**config.mk**
```make
export PLATFORM = ihp-sg13g2
export DESIGN_NAME = harness_cmd_sequencer_flat
export DESIGN_NICKNAME = d
export VERILOG_FILES = /design/src/rtl/harness_pkg.sv /design/src/rtl/harness_cmd_sequencer_if.sv /design/src/rtl/harness_rsp_serializer.sv /design/src/rtl/harness_cmd_sequencer.sv /design/src/flat_wrapper.sv
export SDC_FILE = /design/constraint.sdc
export NUM_CORES = 1
export LEC_CHECK = 0
export BUFFER_PORTS_ARGS = -buffer_cell sg13g2_buf_2
export CAP_MARGIN = 20
export CORE_MARGIN = 20
export CORE_UTILIZATION = 50
export CTS_CLUSTER_SIZE = 8
export DETAILED_ROUTE_END_ITERATION = 7
export PLACE_DENSITY = 0.84
export SLEW_MARGIN = 25
export SYNTH_ARGS = -nofsm -noshare
export SYNTH_HDL_FRONTEND = slang
export SYNTH_SLANG_ARGS = --single-unit
```
**constraint.sdc**
```tcl
create_clock -name clk -period 3.48 [get_ports clk]
set_clock_uncertainty 0.1 [all_clocks]
set_input_delay 0.348 -clock clk [delete_from_list [all_inputs] [get_ports clk]]
set_output_delay 0.348 -clock clk [all_outputs]
set_load 0.1 [all_outputs]
```
**src/rtl/harness_pkg.sv**
```systemverilog
// -----------------------------------------------------------------------------
// harness_pkg
// Shared definitions for the harness command sequencer:
//   - command byte codes of the simulation-harness byte protocol
//   - sequencer state enumeration (also exported on the debug port)
//   - ceil_div helper used for byte/word sizing
// -----------------------------------------------------------------------------
package harness_pkg;

  localparam logic [7:0] CMD_SAMPLE  = 8'd104;  // snapshot DUT outputs, stream them back
  localparam logic [7:0] CMD_QUIT    = 8'd105;  // enter HALT with done=1
  localparam logic [7:0] CMD_RST_ON  = 8'd106;  // assert dut_rst
  localparam logic [7:0] CMD_RST_OFF = 8'd107;  // release dut_rst
  localparam logic [7:0] CMD_STEP    = 8'd108;  // run STEP_CYCLES enabled DUT cycles
  localparam logic [7:0] CMD_LOAD    = 8'd109;  // load INPUT_BYTES payload bytes
  localparam logic [7:0] CMD_COUNT   = 8'd110;  // return cycle_count (optional feature)

  typedef enum logic [2:0] {
    ST_IDLE   = 3'd0,
    ST_LOAD   = 3'd1,
    ST_STEP   = 3'd2,
    ST_SAMPLE = 3'd3,
    ST_HALT   = 3'd4
  } state_t;

  function automatic int ceil_div(input int n, input int d);
    return (n + d - 1) / d;
  endfunction

endpackage

```
**src/rtl/harness_cmd_sequencer_if.sv**
```systemverilog
// -----------------------------------------------------------------------------
// harness_cmd_sequencer_if
// Host-side byte streams of the sequencer.
//   cmd_data/cmd_valid/cmd_ready : command + payload bytes into the sequencer
//   rsp_data/rsp_valid/rsp_ready : response bytes out of the sequencer
// Handshake rule for both streams: a byte transfers on a rising clk edge where
// valid and ready are both 1. Once valid is raised, the sender holds valid and
// data stable until that transfer; ready may change freely.
// Modports:
//   master : host / bridge side (drives commands, consumes responses)
//   slave  : sequencer side
// -----------------------------------------------------------------------------
interface harness_cmd_sequencer_if;
  logic [7:0] cmd_data;
  logic       cmd_valid;
  logic       cmd_ready;
  logic [7:0] rsp_data;
  logic       rsp_valid;
  logic       rsp_ready;

  modport master (
    output cmd_data, cmd_valid, rsp_ready,
    input  cmd_ready, rsp_data, rsp_valid
  );

  modport slave (
    input  cmd_data, cmd_valid, rsp_ready,
    output cmd_ready, rsp_data, rsp_valid
  );
endinterface

```
**src/rtl/harness_rsp_serializer.sv**
```systemverilog
// -----------------------------------------------------------------------------
// harness_rsp_serializer
// Loads a snapshot of up to MAX_WORDS 32-bit words and emits its low load_len
// bytes, least significant byte first, over a valid/ready byte stream.
// Ports:
//   clk, rst    : clock, synchronous active-high reset (drops any pending byte)
//   load        : capture load_data; first byte is valid on the next cycle
//   load_data   : snapshot, byte 0 in bits [7:0]
//   load_len    : number of bytes to emit (>= 1)
//   rsp_data    : current byte, stable while rsp_valid & ~rsp_ready
//   rsp_valid   : byte available
//   rsp_ready   : consumer accepts on valid & ready
//   last_done   : combinational pulse on the handshake of the final byte
// -----------------------------------------------------------------------------
module harness_rsp_serializer #(
  parameter int MAX_WORDS = 1
) (
  input  logic                                   clk,
  input  logic                                   rst,
  input  logic                                   load,
  input  logic [MAX_WORDS*32-1:0]                load_data,
  input  logic [$clog2(MAX_WORDS*4+1)-1:0]       load_len,
  output logic [7:0]                             rsp_data,
  output logic                                   rsp_valid,
  input  logic                                   rsp_ready,
  output logic                                   last_done
);

  localparam int DATA_W = MAX_WORDS * 32;
  localparam int LEN_W  = $clog2(MAX_WORDS * 4 + 1);

  logic [DATA_W-1:0] shift_q;   // bytes still to be presented, next one in [7:0]
  logic [LEN_W-1:0]  left_q;    // bytes remaining after the one on rsp_data

  logic xfer;
  assign xfer      = rsp_valid & rsp_ready;
  assign last_done = xfer & (left_q == '0);

  always_ff @(posedge clk) begin
    if (rst) begin
      shift_q   <= '0;
      left_q    <= '0;
      rsp_data  <= 8'h00;
      rsp_valid <= 1'b0;
    end else if (load) begin
      rsp_data  <= load_data[7:0];
      shift_q   <= load_data >> 8;
      left_q    <= load_len - LEN_W'(1);
      rsp_valid <= 1'b1;
    end else if (xfer) begin
      if (left_q == '0) begin
        rsp_valid <= 1'b0;
      end else begin
        // Next byte goes out on the cycle right after the handshake: no bubble.
        rsp_data <= shift_q[7:0];
        shift_q  <= shift_q >> 8;
        left_q   <= left_q - LEN_W'(1);
      end
    end
  end

endmodule

```
**src/rtl/harness_cmd_sequencer.sv**
```systemverilog
// -----------------------------------------------------------------------------
// harness_cmd_sequencer
// Hardware counterpart of the simulation harness: decodes the host byte
// command protocol and drives a DUT's reset, input vector and clock enable,
// returning sampled DUT outputs as a byte stream.
// Optional feature macro: HARNESS_CYCLE_COUNT_EN
//   defined   : cycle_count port (enabled DUT cycles, wraps) and command 110
//               returning it as 4 bytes LSB first
//   undefined : no cycle_count port; 110 is treated as an unknown command
// Ports:
//   clk, rst       : clock, synchronous active-high reset
//   host           : command/response byte streams (slave modport)
//   dut_rst        : DUT reset, set by 106 and rst, cleared by 107
//   dut_clk_en     : DUT clock enable, high STEP_CYCLES cycles per step
//   dut_data_in    : DUT input vector, updated when a LOAD completes
//   dut_data_out   : DUT output vector, snapshotted by SAMPLE
//   done           : QUIT executed (sticky until rst)
//   error/err_code : unknown command seen and its byte (sticky until rst)
//   cycle_count    : optional, see above
//   state_dbg      : current sequencer state
// -----------------------------------------------------------------------------
module harness_cmd_sequencer
  import harness_pkg::*;
#(
  parameter int INPUT_SIZE  = 32,
  parameter int OUTPUT_SIZE = 32,
  parameter int STEP_CYCLES = 3
) (
  input  logic                   clk,
  input  logic                   rst,
  harness_cmd_sequencer_if.slave host,
  output logic                   dut_rst,
  output logic                   dut_clk_en,
  output logic [INPUT_SIZE-1:0]  dut_data_in,
  input  logic [OUTPUT_SIZE-1:0] dut_data_out,
  output logic                   done,
  output logic                   error,
  output logic [7:0]             err_code,
`ifdef HARNESS_CYCLE_COUNT_EN
  output logic [31:0]            cycle_count,
`endif
  output state_t                 state_dbg
);

  localparam int INPUT_BYTES  = ceil_div(INPUT_SIZE, 8);
  localparam int OUTPUT_WORDS = ceil_div(OUTPUT_SIZE, 32);
  localparam int SHADOW_W     = 8 * INPUT_BYTES;
  localparam int SNAP_W       = 32 * OUTPUT_WORDS;
  localparam int LEN_W        = $clog2(OUTPUT_WORDS * 4 + 1);
  localparam int LOAD_W       = $clog2(INPUT_BYTES + 1);
  localparam int STEP_W       = $clog2(STEP_CYCLES + 1);

  state_t                  state_q, state_d;
  logic                    dut_rst_d, dut_clk_en_d, done_d, error_d;
  logic [7:0]              err_code_d;
  logic [INPUT_SIZE-1:0]   dut_data_in_d;
  logic [SHADOW_W-1:0]     shadow_q, shadow_d, shadow_shift;
  logic [SHADOW_W+7:0]     shift_in;
  logic [LOAD_W-1:0]       load_cnt_q, load_cnt_d;
  logic [STEP_W-1:0]       step_cnt_q, step_cnt_d;
  logic [SNAP_W-1:0]       snap;
  logic                    ser_load, ser_last;
  logic [SNAP_W-1:0]       ser_data;
  logic [LEN_W-1:0]        ser_len;
  logic [7:0]              rsp_data_w;
  logic                    rsp_valid_w;
  logic                    cmd_fire;

  assign host.cmd_ready = (state_q == ST_IDLE) || (state_q == ST_LOAD);
  assign cmd_fire       = host.cmd_valid & host.cmd_ready;
  assign state_dbg      = state_q;

  // New payload byte enters at the top; after INPUT_BYTES bytes the first
  // byte received sits in the least significant position.
  assign shift_in     = {host.cmd_data, shadow_q};
  assign shadow_shift = shift_in[SHADOW_W+7:8];

  always_comb begin
    snap                   = '0;
    snap[OUTPUT_SIZE-1:0]  = dut_data_out;
  end

  // Next-state and next-output logic; every output is registered below.
  always_comb begin
    state_d       = state_q;
    dut_rst_d     = dut_rst;
    dut_clk_en_d  = dut_clk_en;
    dut_data_in_d = dut_data_in;
    done_d        = done;
    error_d       = error;
    err_code_d    = err_code;
    shadow_d      = shadow_q;
    load_cnt_d    = load_cnt_q;
    step_cnt_d    = step_cnt_q;
    ser_load      = 1'b0;
    ser_data      = snap;
    ser_len       = LEN_W'(OUTPUT_WORDS * 4);

    case (state_q)
      ST_IDLE: begin
        if (cmd_fire) begin
          case (host.cmd_data)
            CMD_SAMPLE: begin
              state_d  = ST_SAMPLE;
              ser_load = 1'b1;
            end
            CMD_QUIT: begin
              state_d = ST_HALT;
              done_d  = 1'b1;
            end
            CMD_RST_ON:  dut_rst_d = 1'b1;
            CMD_RST_OFF: dut_rst_d = 1'b0;
            CMD_STEP: begin
              state_d      = ST_STEP;
              dut_clk_en_d = 1'b1;
              // Counts the enabled cycles still to follow the first one.
              step_cnt_d   = STEP_W'(STEP_CYCLES - 1);
            end
            CMD_LOAD: begin
              state_d    = ST_LOAD;
              load_cnt_d = '0;
            end
`ifdef HARNESS_CYCLE_COUNT_EN
            CMD_COUNT: begin
              state_d  = ST_SAMPLE;
              ser_load = 1'b1;
              ser_data = SNAP_W'(cycle_count);
              ser_len  = LEN_W'(4);
            end
`endif
            default: begin
              state_d    = ST_HALT;
              error_d    = 1'b1;
              err_code_d = host.cmd_data;
            end
          endcase
        end
      end

      ST_LOAD: begin
        if (cmd_fire) begin
          shadow_d = shadow_shift;
          if (load_cnt_q == LOAD_W'(INPUT_BYTES - 1)) begin
            dut_data_in_d = shadow_shift[INPUT_SIZE-1:0];
            state_d       = ST_IDLE;
          end else begin
            load_cnt_d = load_cnt_q + LOAD_W'(1);
          end
        end
      end

      ST_STEP: begin
        if (step_cnt_q == '0) begin
          dut_clk_en_d = 1'b0;
          state_d      = ST_IDLE;
        end else begin
          step_cnt_d = step_cnt_q - STEP_W'(1);
        end
      end

      ST_SAMPLE: begin
        if (ser_last) state_d = ST_IDLE;
      end

      ST_HALT: begin
        // Terminal: everything holds until rst.
      end

      default: state_d = ST_HALT;
    endcase
  end

  always_ff @(posedge clk) begin
    if (rst) begin
      state_q     <= ST_IDLE;
      dut_rst     <= 1'b1;
      dut_clk_en  <= 1'b0;
      dut_data_in <= '0;
      done        <= 1'b0;
      error       <= 1'b0;
      err_code    <= 8'h00;
      shadow_q    <= '0;
      load_cnt_q  <= '0;
      step_cnt_q  <= '0;
    end else begin
      state_q     <= state_d;
      dut_rst     <= dut_rst_d;
      dut_clk_en  <= dut_clk_en_d;
      dut_data_in <= dut_data_in_d;
      done        <= done_d;
      error       <= error_d;
      err_code    <= err_code_d;
      shadow_q    <= shadow_d;
      load_cnt_q  <= load_cnt_d;
      step_cnt_q  <= step_cnt_d;
    end
  end

`ifdef HARNESS_CYCLE_COUNT_EN
  // Counts DUT cycles that actually ran (enable high); wraps naturally.
  always_ff @(posedge clk) begin
    if (rst) cycle_count <= '0;
    else if (dut_clk_en) cycle_count <= cycle_count + 32'd1;
  end
`endif

  harness_rsp_serializer #(
    .MAX_WORDS (OUTPUT_WORDS)
  ) u_rsp (
    .clk       (clk),
    .rst       (rst),
    .load      (ser_load),
    .load_data (ser_data),
    .load_len  (ser_len),
    .rsp_data  (rsp_data_w),
    .rsp_valid (rsp_valid_w),
    .rsp_ready (host.rsp_ready),
    .last_done (ser_last)
  );

  assign host.rsp_data  = rsp_data_w;
  assign host.rsp_valid = rsp_valid_w;

endmodule

```
**src/flat_wrapper.sv**
```systemverilog
// flat-port wrapper written by rule: the top's interface ports become plain ports
module harness_cmd_sequencer_flat import harness_pkg::*;
#(
  parameter int INPUT_SIZE  = 32,
  parameter int OUTPUT_SIZE = 32,
  parameter int STEP_CYCLES = 3
)
  (clk, rst, dut_rst, dut_clk_en, dut_data_in, dut_data_out, done, error, err_code, state_dbg, host_cmd_data, host_cmd_valid, host_rsp_ready, host_cmd_ready, host_rsp_data, host_rsp_valid);
  harness_cmd_sequencer_if host_i ();
  input  logic clk;
  input  logic rst;
  output logic dut_rst;
  output logic dut_clk_en;
  output logic [INPUT_SIZE-1:0] dut_data_in;
  input  logic [OUTPUT_SIZE-1:0] dut_data_out;
  output logic done;
  output logic error;
  output logic [7:0] err_code;
  output state_t state_dbg;
  input wire logic [$bits(host_i.cmd_data)-1:0] host_cmd_data;
  input wire logic [$bits(host_i.cmd_valid)-1:0] host_cmd_valid;
  input wire logic [$bits(host_i.rsp_ready)-1:0] host_rsp_ready;
  output wire logic [$bits(host_i.cmd_ready)-1:0] host_cmd_ready;
  output wire logic [$bits(host_i.rsp_data)-1:0] host_rsp_data;
  output wire logic [$bits(host_i.rsp_valid)-1:0] host_rsp_valid;
  assign host_i.cmd_data = host_cmd_data;
  assign host_i.cmd_valid = host_cmd_valid;
  assign host_i.rsp_ready = host_rsp_ready;
  assign host_cmd_ready = host_i.cmd_ready;
  assign host_rsp_data = host_i.rsp_data;
  assign host_rsp_valid = host_i.rsp_valid;
  harness_cmd_sequencer #(.INPUT_SIZE(INPUT_SIZE), .OUTPUT_SIZE(OUTPUT_SIZE), .STEP_CYCLES(STEP_CYCLES)) u_core (.clk(clk), .rst(rst), .host(host_i), .dut_rst(dut_rst), .dut_clk_en(dut_clk_en), .dut_data_in(dut_data_in), .dut_data_out(dut_data_out), .done(done), .error(error), .err_code(err_code), .state_dbg(state_dbg));
endmodule
```
==> key figures, run 1 <==
Outcome
  – Status: finished, violations left
  – Failing checks: fanout limit

Floorplan
  – # Taps: 0
  – Core box area: 19070 µm²
  – Horiz. Die Dim: 180.3 µm
  – Starting Density: around half
  – Num rows: 36
  – Die ar.: about 33000 µm²
  – Vert. Die Dim: roughly 180 µm
  – Ports: roughly 100

Place
  – HPWL after detailed placement: between 15000 and 20000 µm
  – GPL Wtd Cong: 0.5285
  – Port bufs: 100
  – Post-placement cell count: 791

Timing
  – RSZ-0062 raised after global routing: no
  – Pins over their fanout limit: 1
  – Relative slew slack: between 80% and 90%
  – Final period util: 55.77%
  – Final setup vio count: 0
  – Setup_tns: 0 ns
  – Max Clock Freq: around 0.52 GHz
  – Final-report max-slew violation count: 0
  – Min cycle time layout: slightly below 2 ns
  – Worst-Margin Slew: around 0.48 ns
  – Final hold vios: 0

Route
  – Via density per instance: between 5 and 6
  – Total length of routed wires: approximately 19000 µm
  – DRC: 0
  – Detailed Routing Iterations Pass 1: 4
  – WL Metal3: 7466 µm
  – DRT antenna net count: 0
  – Initial DRC count: 190
  – Drt wl/cell: 23.45 µm
  – Routed via count: ~4400
  – Metal4 WL post-DR: 521 µm
  – Metal2 WL: ~11000 µm

Clock network
  – # hold bufs at CTS: 0
  – Worst-skew pair later-pin latency: 0.29 ns
  – Post-cts resize count: 0
  – H-tree levels: 4
  – CTS Sinks: 112
  – Post-CTS setup buffers: 0
  – Clock Tree Buf Depth: 2
  – Clock transition at path regs: 0.03 ns
  – CTS tree: done
  – Total CTS buffers: 17
  – Clock Tree Root: buf_8

Pwr
  – Clock share of power: 35.2%
  – Cell Pwr Density: around 240 nW/µm²
  – Sequential share of power: 60.0%
  – Gate power share: approximately 4.8%
  – Lkg Pwr: 489.4 nW
  – Net Sw Power: 448.9 µW
  – Peak VDD IR: between 4 and 5 mV
  – Power Internal: between 2 and 2.5 mW
  – Net Sw Frac: between 15 and 20%

Job
  – Max-cap violations: 0

Final layout
  – Core Util, Final: ~64%
  – Fin cells: between 800 and 900
  – Layout area overhead: 24.89%
  – N_diodes: 0
  – Most common cell after layout, fill and taps aside: nand2_1
  – Most frequent cells in the layout: nand2_1 (130), dfrbpq_1 (112), tiehi (112), buf_2 (100), a21oi_1 (79)
  – Fraction of layout cells with a size suffix above 1: about a fifth
  – Area of the multi-input gates: 3928 µm²
  – Final net count: about 850
  – Layout fillers: about 960
  – FF/Latch Area: ~5500 µm²

Min path
  – Hold crit path type: in2reg
  – Worst Hold Depth: 3

Setup path
  – Req. time, crit path: around 3.5 ns
  – CP Launch Type: input port
  – CP Max Fanout: 8
  – CP Capture Type: register
  – Crit Path Class: in2reg
  – Arrival @ worst endpoint: about 2.0 ns
  – R2r worst-path depth: 7

Logic synthesis
  – Synth warn: 1
  – Cell count after synthesis: 571
  – #FFs+latches synth: ~110
  – Cell Area, Synth: a little under 10000 µm²
  – Mean Syn Cell Area: between 15 and 20 µm²
  – Sequential share of the synthesized area: between 50% and 60%
  – Post-synth top flop: dfrbpq_1
  – Distinct cell type count after synthesis: 34

Global route
  – Largest net degree at the start of global routing: 17
  – Overflow after GRT: 0
  – Initial antenna violation count: 0
  – First-pass GRT wire length: 29820 µm
  – Vias in the first global route: ~4500
  – All-Layer GR Usage: 7.852%
## area by class of cell
type	count	share of cell area (%)
tie	112	6.609
clock buffer	17	6.092
multi-input combinational	408	31.94
timing repair buffer	152	10.44
inverter	7	0.3098
sequential	112	44.61
## through the flow
| stage | hold slack [ns] | instance area, µm² | setup slack [ns] | power (mW) |
|---|---|---|---|---|
| 6_report | 0.1212 | 12300 | 1.539 | 2.928 |
| 3_5_place_dp | 0.1866 | 11550 | 1.249 | 1.910 |
| 3_3_place_gp | 0.1791 | 11550 | 1.326 | 1.907 |
| 5_1_grt | 0.1076 | 12300 | 1.441 | 2.998 |
| 4_1_cts | 0.1008 | 12300 | 1.554 | 2.944 |
| 2_1_floorplan | 0.1733 | 10650 | 1.806 | 1.868 |
## flip-flops by register name (all words and copies together) (netlist names), 2 cells and up
| signal | count |
|---|---|
| u_core.step_cnt_q | 2 |
| u_core.load_cnt_q | 3 |
| u_core.err_code | 8 |
| u_core.u_rsp.shift_q | 24 |
| u_core.u_rsp.rsp_data | 8 |
| u_core.dut_data_in | 32 |
| u_core.u_rsp.left_q | 3 |
| u_core.shadow_q | 24 |
| u_core.state_dbg | 3 |
## layer usage
layer	vias to the layer above	track usage (%)	part of all wire [%]
Metal2	1915	21.60	57
Metal4	4	0	2.7
Metal1	2347	-	-
Metal3	93	11.08	39
Metal5	-	0	0.51
## cell families (layout without fill, tap and decap cells)
family                 Yosys count  after routing  synth area share, %
AO/OA/AOI/OAI                   97             97                9.635
XOR/XNOR                         1              1               0.1474
buffers and inverters           50            176                4.329
flip-flops                     112            112                55.71
multiplexers                    26             26                4.790
other                            1            112              0.07369
AND/OR/NAND/NOR                284            284                25.31
## power by group through the flow
stage                     clock (mW)  combinational, mW  sequential, mW
final                           1.03              0.140            1.76
after global routing            1.09              0.151            1.76
after CTS                       1.05              0.137            1.76
after detailed placement           0              0.137            1.77
after global placement             0              0.135            1.77
after floorplan                    0             0.0626            1.81
## Yosys cell counts, drive strengths merged, types with 4 or more instances
cell type / n / area share [%]
a21oi: 88 / 8.6
buf: 43 / 3.9
dfrbpq: 112 / 56
inv: 7 / 0.39
mux2: 26 / 4.8
nand2: 139 / 11
nand2b: 14 / 1.3
nand3: 10 / 0.92
nand3b: 4 / 0.52
nor2: 63 / 5.0
nor2b: 6 / 0.55
nor3: 32 / 4.5
nor4: 6 / 0.77
or2: 4 / 0.37
## critical path, cell delays in order
cell and delay [ns]:
buf_2 0.08, nand3b_1 0.20, or3_1 0.26, nor4_2 0.43, buf_1 0.28, buf_1 0.23, nor2_1 0.09, nor3_2 0.09
## final timing paths
path / slack, ns / endpoint / start
worst max register to register: 1.57 / u_core.u_rsp.rsp_data[5]$_SDFFE_PP0P_ / u_core.state_dbg[1]$_SDFFE_PP0P_
worst min register to register: 0.19 / u_core.done$_SDFFE_PP0P_ / u_core.done$_SDFFE_PP0P_
worst min-delay path: 0.12 / u_core.u_rsp.shift_q[20]$_SDFFE_PP0P_ / dut_data_out[28]
worst max-delay path: 1.54 / u_core.u_rsp.rsp_data[5]$_SDFFE_PP0P_ / host_cmd_data[4]
Power figures use the tool's default switching activity.
==> run 2, diff against run 1 <==
--- a/config.mk
+++ b/config.mk
@@ -11,7 +11,7 @@
 export CORE_UTILIZATION = 50
 export CTS_CLUSTER_SIZE = 8
 export DETAILED_ROUTE_END_ITERATION = 7
-export PLACE_DENSITY = 0.84
+export PLACE_DENSITY = 0.87
 export SLEW_MARGIN = 25
 export SYNTH_ARGS = -nofsm -noshare
 export SYNTH_HDL_FRONTEND = slang
==> constraint.sdc (replaced) <==
create_clock -name clk -period 1.65 [get_ports clk]
set_clock_uncertainty 0.1 [all_clocks]
set_input_delay 0.165 -clock clk [delete_from_list [all_inputs] [get_ports clk]]
set_output_delay 0.165 -clock clk [all_outputs]
set_load 0.1 [all_outputs]
==> run 2 against run 1 <==
  * The run still ends with fanout limit unresolved
  * Routed wire length rose by 10%
  * Die area did not move
  * Final cell count rose by 5.4%
  * Sequential share of layout area fell by 2.5 points
  * Flip-flop and latch count did not move
  * Final area rose by 5.8%
  * Clock power rose by 110%
  * Largest power group unchanged
==> key figures, run 2 (synthesized netlist as in run 1, its figures left out) <==
Outcome
  – Status: finished, violations left
  – Failing checks: fanout limit

Global route
  – First-pass GRT wire length: 32290 µm (+8.3%)
  – Vias in the first global route: 4759 (+6.7%)
  – Largest net degree at the start of global routing: 17 (unchanged)
  – Overflow after GRT: 0 (unchanged)
  – All-Layer GR Usage: 8.613% (+0.76 points)
  – Initial antenna violation count: 0 (unchanged)

Final layout
  – Top flop regs: u_core.dut_data_in: 32 flops, u_core.shadow_q: 24 flops, u_core.u_rsp.shift_q: 24 flops
  – Layout fillers: 900 (-6.4%)
  – Fin cells: 852 (+5.4%)
  – Area of the multi-input gates: 3930 µm² (about the same)
  – Top reg by flops: u_core.dut_data_in
  – Layout area overhead: 32.15%
  – N_diodes: 0 (unchanged)
  – Most common cell after layout, fill and taps aside: nand2_1
  – Max reg flops: 32 (unchanged)
  – Final net count: 898 (+5.2%)
  – FF/Latch Area: 5487 µm² (unchanged)
  – Core Util, Final: 68.24% (+3.7 points)
  – Most frequent cells in the layout: nand2_1 (130), dfrbpq_1 (112), tiehi (112), buf_2 (111), a21oi_1 (79)
  – Fraction of layout cells with a size suffix above 1: 21.71% (+0.80 points)

Setup path
  – Req. time, crit path: 1.73 ns (-1.81 ns)
  – Worst setup path start: host_cmd_data[7]
  – CP Launch Type: input port
  – Worst Setup EP: u_core.u_rsp.shift_q[14]$_SDFFE_PP0P_
  – Crit Path Class: in2reg
  – Arrival @ worst endpoint: 1.68 ns (-0.32 ns)
  – Reg2reg setup slack: 0.13 ns (-1.44 ns)
  – CP Max Fanout: 8 (unchanged)
  – RR Startpoint: u_core.state_dbg[2]$_SDFFE_PP0P_
  – CP Capture Type: register
  – Crit Reg-Reg Endpoint: u_core.u_rsp.shift_q[14]$_SDFFE_PP0P_
  – R2r worst-path depth: 7 (unchanged)

Route
  – Detailed Routing Iterations Pass 1: 4 (unchanged)
  – Routed via count: 4731 (+8.5%)
  – Drt wl/cell: 24.47 µm (+4.3%)
  – Initial DRC count: 251 (+32%)
  – Total length of routed wires: 20850 µm (+10%)
  – DRC: 0 (unchanged)
  – DRT antenna net count: 0 (unchanged)
  – Via density per instance: 5.553 (+2.9%)

Timing
  – Setup_tns: 0 ns (unchanged)
  – Final setup vio count: 0 (unchanged)
  – Final-report max-slew violation count: 0 (unchanged)
  – Relative slew slack: 87.80% (+7.1 points)
  – Max Clock Freq: roughly 0.62 GHz
  – Final period util: between 90% and 100%
  – Final hold vios: 0 (unchanged)
  – RSZ-0062 raised after global routing: no
  – Min cycle time layout: between 1.5 and 2 ns
  – Pins over their fanout limit: 1 (unchanged)
  – Worst-Margin Slew: 0.3058 ns (-0.1783 ns)

Pwr
  – Total Power: 6.237 mW (+110%)
  – Net Sw Frac: 15.44% (+0.11 points)
  – Power Internal: 5.274 mW (+110%)
  – Sequential share of power: 59.4% (-0.6 points)
  – Gate power share: 5.7% (+0.9 points)
  – Lkg Pwr: 460.8 nW (-5.9%)
  – Peak VDD IR: 9.616 mV (+110%)
  – Clock share of power: 34.9% (-0.3 points)
  – Cell Pwr Density: 479.2 nW/µm² (+100%)
  – Net Sw Power: 963.1 µW (+110%)

Floorplan
  – Vert. Die Dim: 180.3 µm (unchanged)
  – Num rows: 36 (unchanged)
  – Horiz. Die Dim: 180.3 µm (unchanged)
  – Die ar.: 32520 µm² (unchanged)
  – Ports: 101 (unchanged)
  – # Taps: 0 (unchanged)
  – Starting Density: 51.64% (unchanged)
  – Core box area: 19070 µm² (unchanged)

Clock network
  – Clock Tree Root: buf_8
  – Clock transition at path regs: 0.03 ns (about the same)
  – Clock Tree Buf Depth: 2 (unchanged)
  – CTS tree: done
  – Worst-skew pair later-pin latency: 0.30 ns (about the same)
  – Total CTS buffers: 17 (unchanged)
  – H-tree levels: 4 (unchanged)
  – CTS Sinks: 112 (unchanged)

Place
  – HPWL after detailed placement: 15580 µm (+2.7%)
  – Port bufs: 100 (unchanged)
  – GPL Wtd Cong: 0.5370 (+1.6%)
  – Post-placement cell count: 796 (+0.63%)

Job
  – Max-cap violations: 0 (unchanged)

Min path
  – Hold crit path type: in2reg
  – HP Start: host_rsp_ready
run 2: cell types whose count changed in the layout (fill, tap and decap cells not counted):
cell           delta
dlygate4sd3_1    +36
buf_8             +2
buf_1             -7
buf_2            +11
or3_2             +1
buf_4             +2
or3_1             -1
run 2: cell type report:
cell class | instances | area share (%)
repair buffers | 196 | 15.35
inverters | 7 | 0.2928
multi-input cells | 408 | 30.20
tie cells | 112 | 6.246
clock buffers | 17 | 5.758
flip-flops and latches | 112 | 42.16
run 2: per-layer routing:
metal   vias to the layer above  routed length, µm  share of wire [%]  track usage (%)
Metal1                     2434                  -                  -                -
Metal3                      152               8087                 39            11.67
Metal2                     2143              11920                 57            23.87
Metal4                        2                832                4.0           0.4527
Metal5                        -                  6              0.029                0
run 2: stage by stage:
step | instance area, µm² | hold WS, ns | setup WS, ns
6_report | 13010 | 0.02211 | 0.04670
3_3_place_gp | 11650 | 0.1779 | 0.1456
4_1_cts | 12970 | 0.00002406 | 0.02282
3_5_place_dp | 11650 | 0.1797 | 0.1004
5_1_grt | 13010 | 0.01923 | 0.001113
2_1_floorplan | 10650 | 0.1642 | 0.01230
run 2: power by group through the flow:
stage | sequential, mW | clock [mW] | combinational [mW]
3_5_place_dp | 3.74 | 0 | 0.289
2_1_floorplan | 3.81 | 0 | 0.132
4_1_cts | 3.71 | 2.22 | 0.341
5_1_grt | 3.71 | 2.30 | 0.377
3_3_place_gp | 3.74 | 0 | 0.284
6_report | 3.71 | 2.18 | 0.353
run 2: worst min-delay path by stage:
stage                                             to  slack [ns]  cells past startpoint
5_1_grt        u_core.u_rsp.rsp_data[6]$_SDFFE_PP0P_        0.02                      3
3_5_place_dp                u_core.done$_SDFFE_PP0P_        0.18                      2
6_report         u_core.u_rsp.rsp_valid$_SDFFE_PP0P_        0.02                      4
3_3_place_gp                u_core.done$_SDFFE_PP0P_        0.18                      2
4_1_cts        u_core.u_rsp.shift_q[15]$_SDFFE_PP0P_     0.00002                      3
2_1_floorplan  u_core.u_rsp.shift_q[16]$_SDFFE_PP0P_        0.16                      2
run 2: critical path, stage by stage:
cell           delay (ns)
dlygate4sd3_1        0.37
buf_2                0.10
nand2b_1             0.13
or3_2                0.24
or4_1                0.25
buf_1                0.11
buf_1                0.14
nor2_1               0.11
nor3_2               0.05
run 2: what timing repair did:
item                       4_1_cts  5_1_grt
setup buffers                    0        3
gates resized for setup          0        3
setup endpoints to repair        0       29
hold buffers                    35        1
hold endpoints to repair        45        1
==> run 3, diff against run 2 <==
--- a/config.mk
+++ b/config.mk
@@ -5,6 +5,7 @@
 export SDC_FILE = /design/constraint.sdc
 export NUM_CORES = 1
 export LEC_CHECK = 0
+export ABC_AREA = 1
 export BUFFER_PORTS_ARGS = -buffer_cell sg13g2_buf_2
 export CAP_MARGIN = 20
 export CORE_MARGIN = 20
==> run 3 against run 2 <==
  * The run still ends with fanout limit unresolved
  * Flip-flop and latch count unchanged
  * Register-to-register slack improved by 0.04 ns
  * Largest power group unchanged
  * Routed wire length is 0.82% lower
  * Clock-buffer cell count is 15 higher
  * Critical path depth up 4
  * Highest routed layer unchanged
==> key figures, run 3 <==
Floorplan
  – Horiz. Die Dim: 179.5 µm (-0.48%)
  – Core box area: 18940 µm² (-0.69%)
  – Num rows: 36 (unchanged)
  – Die ar.: 32210 µm² (-0.96%)
  – # Taps: 0 (unchanged)
  – Ports: 101 (unchanged)
  – Vert. Die Dim: 179.5 µm (-0.48%)
  – Starting Density: 51.35% (-0.29 points)

Clock network
  – Clock transition at path regs: 0.03 ns (about the same)
  – Clock Tree Root: buf_8
  – Total CTS buffers: 17 (unchanged)
  – H-tree levels: 4 (unchanged)
  – Clock Tree Buf Depth: 2 (unchanged)
  – Worst-skew pair later-pin latency: 0.30 ns (about the same)
  – CTS tree: done
  – CTS Sinks: 112 (unchanged)

Timing
  – Final-report max-slew violation count: 0 (unchanged)
  – Min cycle time layout: 1.547 ns (-0.05634 ns)
  – Final setup vio count: 0 (unchanged)
  – RSZ-0062 raised after global routing: no
  – Worst Setup Slack, final: 0.1030 ns (+0.05634 ns)
  – Pins over their fanout limit: 1 (unchanged)
  – Final hold vios: 0 (unchanged)
  – Hold_ws: 0.009411 ns (-0.01270 ns)
  – Final period util: 93.76% (-3.4 points)
  – Max Clock Freq: 0.6464 GHz (+3.6%)
  – Relative slew slack: 89.43% (+1.6 points)
  – Worst-Margin Slew: 0.2651 ns (-0.04071 ns)

Logic synthesis
  – Synth top cells by count: dfrbpq_1 (112), a21oi_1 (102), o21ai_1 (95), inv_1 (85)
  – Cell Area, Synth: 9727 µm² (-1.2%)
  – Cell count after synthesis: 605 (+6.0%)
  – Post-synth top flop: dfrbpq_1
  – Mean Syn Cell Area: 16.08 µm² (-6.8%)
  – Top post-synthesis cells by area: dfrbpq_1 (56%), a21oi_1 (9.5%), o21ai_1 (8.9%)
  – Post-synth top area cell: dfrbpq_1
  – Sequential share of the synthesized area: 56.41% (+0.70 points)
  – Yosys top cell area share: 56.41% (+0.70 points)
  – Count leader, synth: dfrbpq_1
  – #FFs+latches synth: 112 (unchanged)
  – Distinct cell type count after synthesis: 28 (-18%)
  – Synth warn: 1 (unchanged)

Route
  – DRC: 0 (unchanged)
  – Total length of routed wires: 20680 µm (-0.82%)
  – Detailed Routing Iterations Pass 1: 4 (unchanged)
  – DRT antenna net count: 0 (unchanged)
  – Via density per instance: 5.287 (-4.8%)
  – Routed via count: 4801 (+1.5%)
  – Drt wl/cell: 22.77 µm (-6.9%)
  – Initial DRC count: 251 (unchanged)

Place
  – Area of placed instances: 11510 µm² (-1.2%)
  – Post-placement cell count: 841 (+5.7%)
  – Post-placement worst setup slack: 0.1677 ns (+0.06726 ns)
  – GPL Wtd Cong: 0.5046 (-6.0%)
  – Port bufs: 100 (unchanged)
  – HPWL after detailed placement: 14480 µm (-7.1%)

Job
  – Max-cap violations: 0 (unchanged)

Final layout
  – Top reg by flops: u_core.dut_data_in
  – Most common cell after layout, fill and taps aside: tiehi
  – Layout area overhead: 33.09%
  – Fraction of layout cells with a size suffix above 1: 17.51% (-4.2 points)
  – Max reg flops: 32 (unchanged)
  – Most frequent cells in the layout: tiehi (112), dfrbpq_1 (110), buf_2 (109), a21oi_1 (102), o21ai_1 (95)
  – Top flop regs: u_core.dut_data_in: 32 flops, u_core.shadow_q: 24 flops, u_core.u_rsp.shift_q: 24 flops
  – Fin cells: 908 (+6.6%)
  – Layout fillers: 881 (-2.1%)
  – N_diodes: 0 (unchanged)
  – Core Util, Final: 68.34% (+0.11 points)
  – Final net count: 939 (+4.6%)
  – Finished Cell Area: 12950 µm² (-0.53%)

Setup path
  – Arrival @ worst endpoint: 1.62 ns (-0.06 ns)
  – Critical path cell sequence: dlygate4sd3_1 -> buf_2 -> inv_2 -> nand2_2 -> nor2_2 -> nand3_1 -> inv_1 -> nand2_2 -> buf_4 -> buf_1 -> o21ai_1 -> o21ai_1 -> a21oi_1
  – CP Capture Type: register
  – Crit Path Class: in2reg
  – CP Launch Type: input port
  – Req. time, crit path: 1.72 ns (about the same)
  – CP Max Fanout: 8 (unchanged)
  – R2r worst-path depth: 8 (+1)
  – Critical Path Max Stage Delay: 0.37 ns (about the same)
  – Reg2reg setup slack: 0.17 ns (+0.04 ns)
  – RR Startpoint: u_core.state_dbg[1]$_SDFFE_PP0P_
  – Slowest-stage cell, CP: dlygate4sd3_1
  – Crit Reg-Reg Endpoint: u_core.dut_data_in[18]$_SDFFE_PP0P_

Min path
  – Hold crit path type: in2reg
  – End of the worst hold path: u_core.shadow_q[25]$_SDFFE_PP0P_
  – Worst Hold Depth: 3 (-1)
  – HP Start: host_cmd_data[1]

Pwr
  – Lkg Pwr: 464.6 nW (+0.84%)
  – Cell Pwr Density: 574.8 nW/µm² (+20%)
  – Peak VDD IR: 23.19 mV (+140%)

Global route
  – All-Layer GR Usage: 8.735% (+0.12 points)
  – Vias in the first global route: 4738 (-0.44%)
  – First-pass GRT wire length: 31670 µm (-1.9%)
  – Initial antenna violation count: 0 (unchanged)
  – Overflow after GRT: 0 (unchanged)
  – Largest net degree at the start of global routing: 17 (unchanged)

Outcome
  – Failing checks: fanout limit
  – Status: finished, violations left
[run 3: cell count changes in the layout (fill, tap and decap cells not counted), sizes merged, moves of 9 or more]
cell    before  now
nand2      139   40
inv          7   90
a21oi       88  102
nor2        63   42
buf        177  197
nand2b      14    2
mux2        26    0
o21ai        3   95
nand3       10   34
nor3        32   23
[run 3: through the flow]
step / total power [mW] / setup TNS, ns
after global placement: 5.048 / 0
after global routing: 7.663 / 0
after detailed placement: 5.071 / 0
after CTS: 7.452 / 0
final: 7.441 / 0
after floorplan: 4.812 / -0.03442
[run 3: cell families (layout without fill, tap and decap cells)]
group                  count (synthesis)  count (layout)  synth area share (%)
AO/OA/AOI/OAI                        197             197                 18.37
AND/OR/NAND/NOR                      164             164                 15.02
buffers and inverters                130             322                 9.979
flip-flops                           112             112                 56.41
other                                  1             112               0.07461
XOR/XNOR                               1               1                0.1492
[run 3: final cells by class]
class / count / area [µm²] / share of cell area [%]
clock buffers: 32 / 858.2 / 6.629
inverters: 90 / 513.5 / 3.966
multi-input cells: 362 / 3266 / 25.23
flip-flops and latches: 112 / 5490 / 42.41
tie cells: 112 / 812.9 / 6.279
repair buffers: 200 / 2005 / 15.49
[run 3: worst max-delay path by stage]
stage	from	endpoint	slack (ns)	cells after the start
floorplan	u_core.state_dbg[1]$_SDFFE_PP0P_	u_core.u_rsp.shift_q[14]$_SDFFE_PP0P_	-0.006	9
global placement	host_cmd_data[3]	u_core.u_rsp.shift_q[20]$_SDFFE_PP0P_	0.22	11
detailed placement	host_cmd_data[7]	u_core.u_rsp.shift_q[3]$_SDFFE_PP0P_	0.17	12
CTS	host_cmd_data[4]	u_core.u_rsp.shift_q[3]$_SDFFE_PP0P_	0.07	13
global route	host_cmd_data[4]	u_core.u_rsp.shift_q[19]$_SDFFE_PP0P_	0.006	13
finish	host_cmd_data[4]	u_core.u_rsp.shift_q[4]$_SDFFE_PP0P_	0.10	13
[run 3: timing repair]
action                                  4_1_cts  5_1_grt
hold buffers                                 34        1
setup buffers                                 0        0
endpoints found under the setup margin        0        8
resized for setup                             0        2
hold endpoints to repair                     41        1
[run 3: power breakdown]
group	switching [mW]	internal, mW	total [mW]
clock network	0.781	1.55	2.33
logic	0.776	0.289	1.06
registers	0.0977	3.94	4.04
[run 3: per-layer routing]
| layer | vias up | wire (µm) | GRT usage [%] |
|---|---|---|---|
| Metal1 | 2567 | - | - |
| Metal3 | 107 | 8115 | 12.08 |
| Metal2 | 2124 | 11730 | 24.06 |
| Metal5 | - | 32 | 0 |
| Metal4 | 3 | 801 | 0.2274 |
[run 3: worst max-delay path, delay by kind of cell]
kind,cells,cell delay (ns)
buffers and inverters,6,0.84
AOI/OAI and AO/OA,3,0.27
and+or+nand+nor,4,0.35
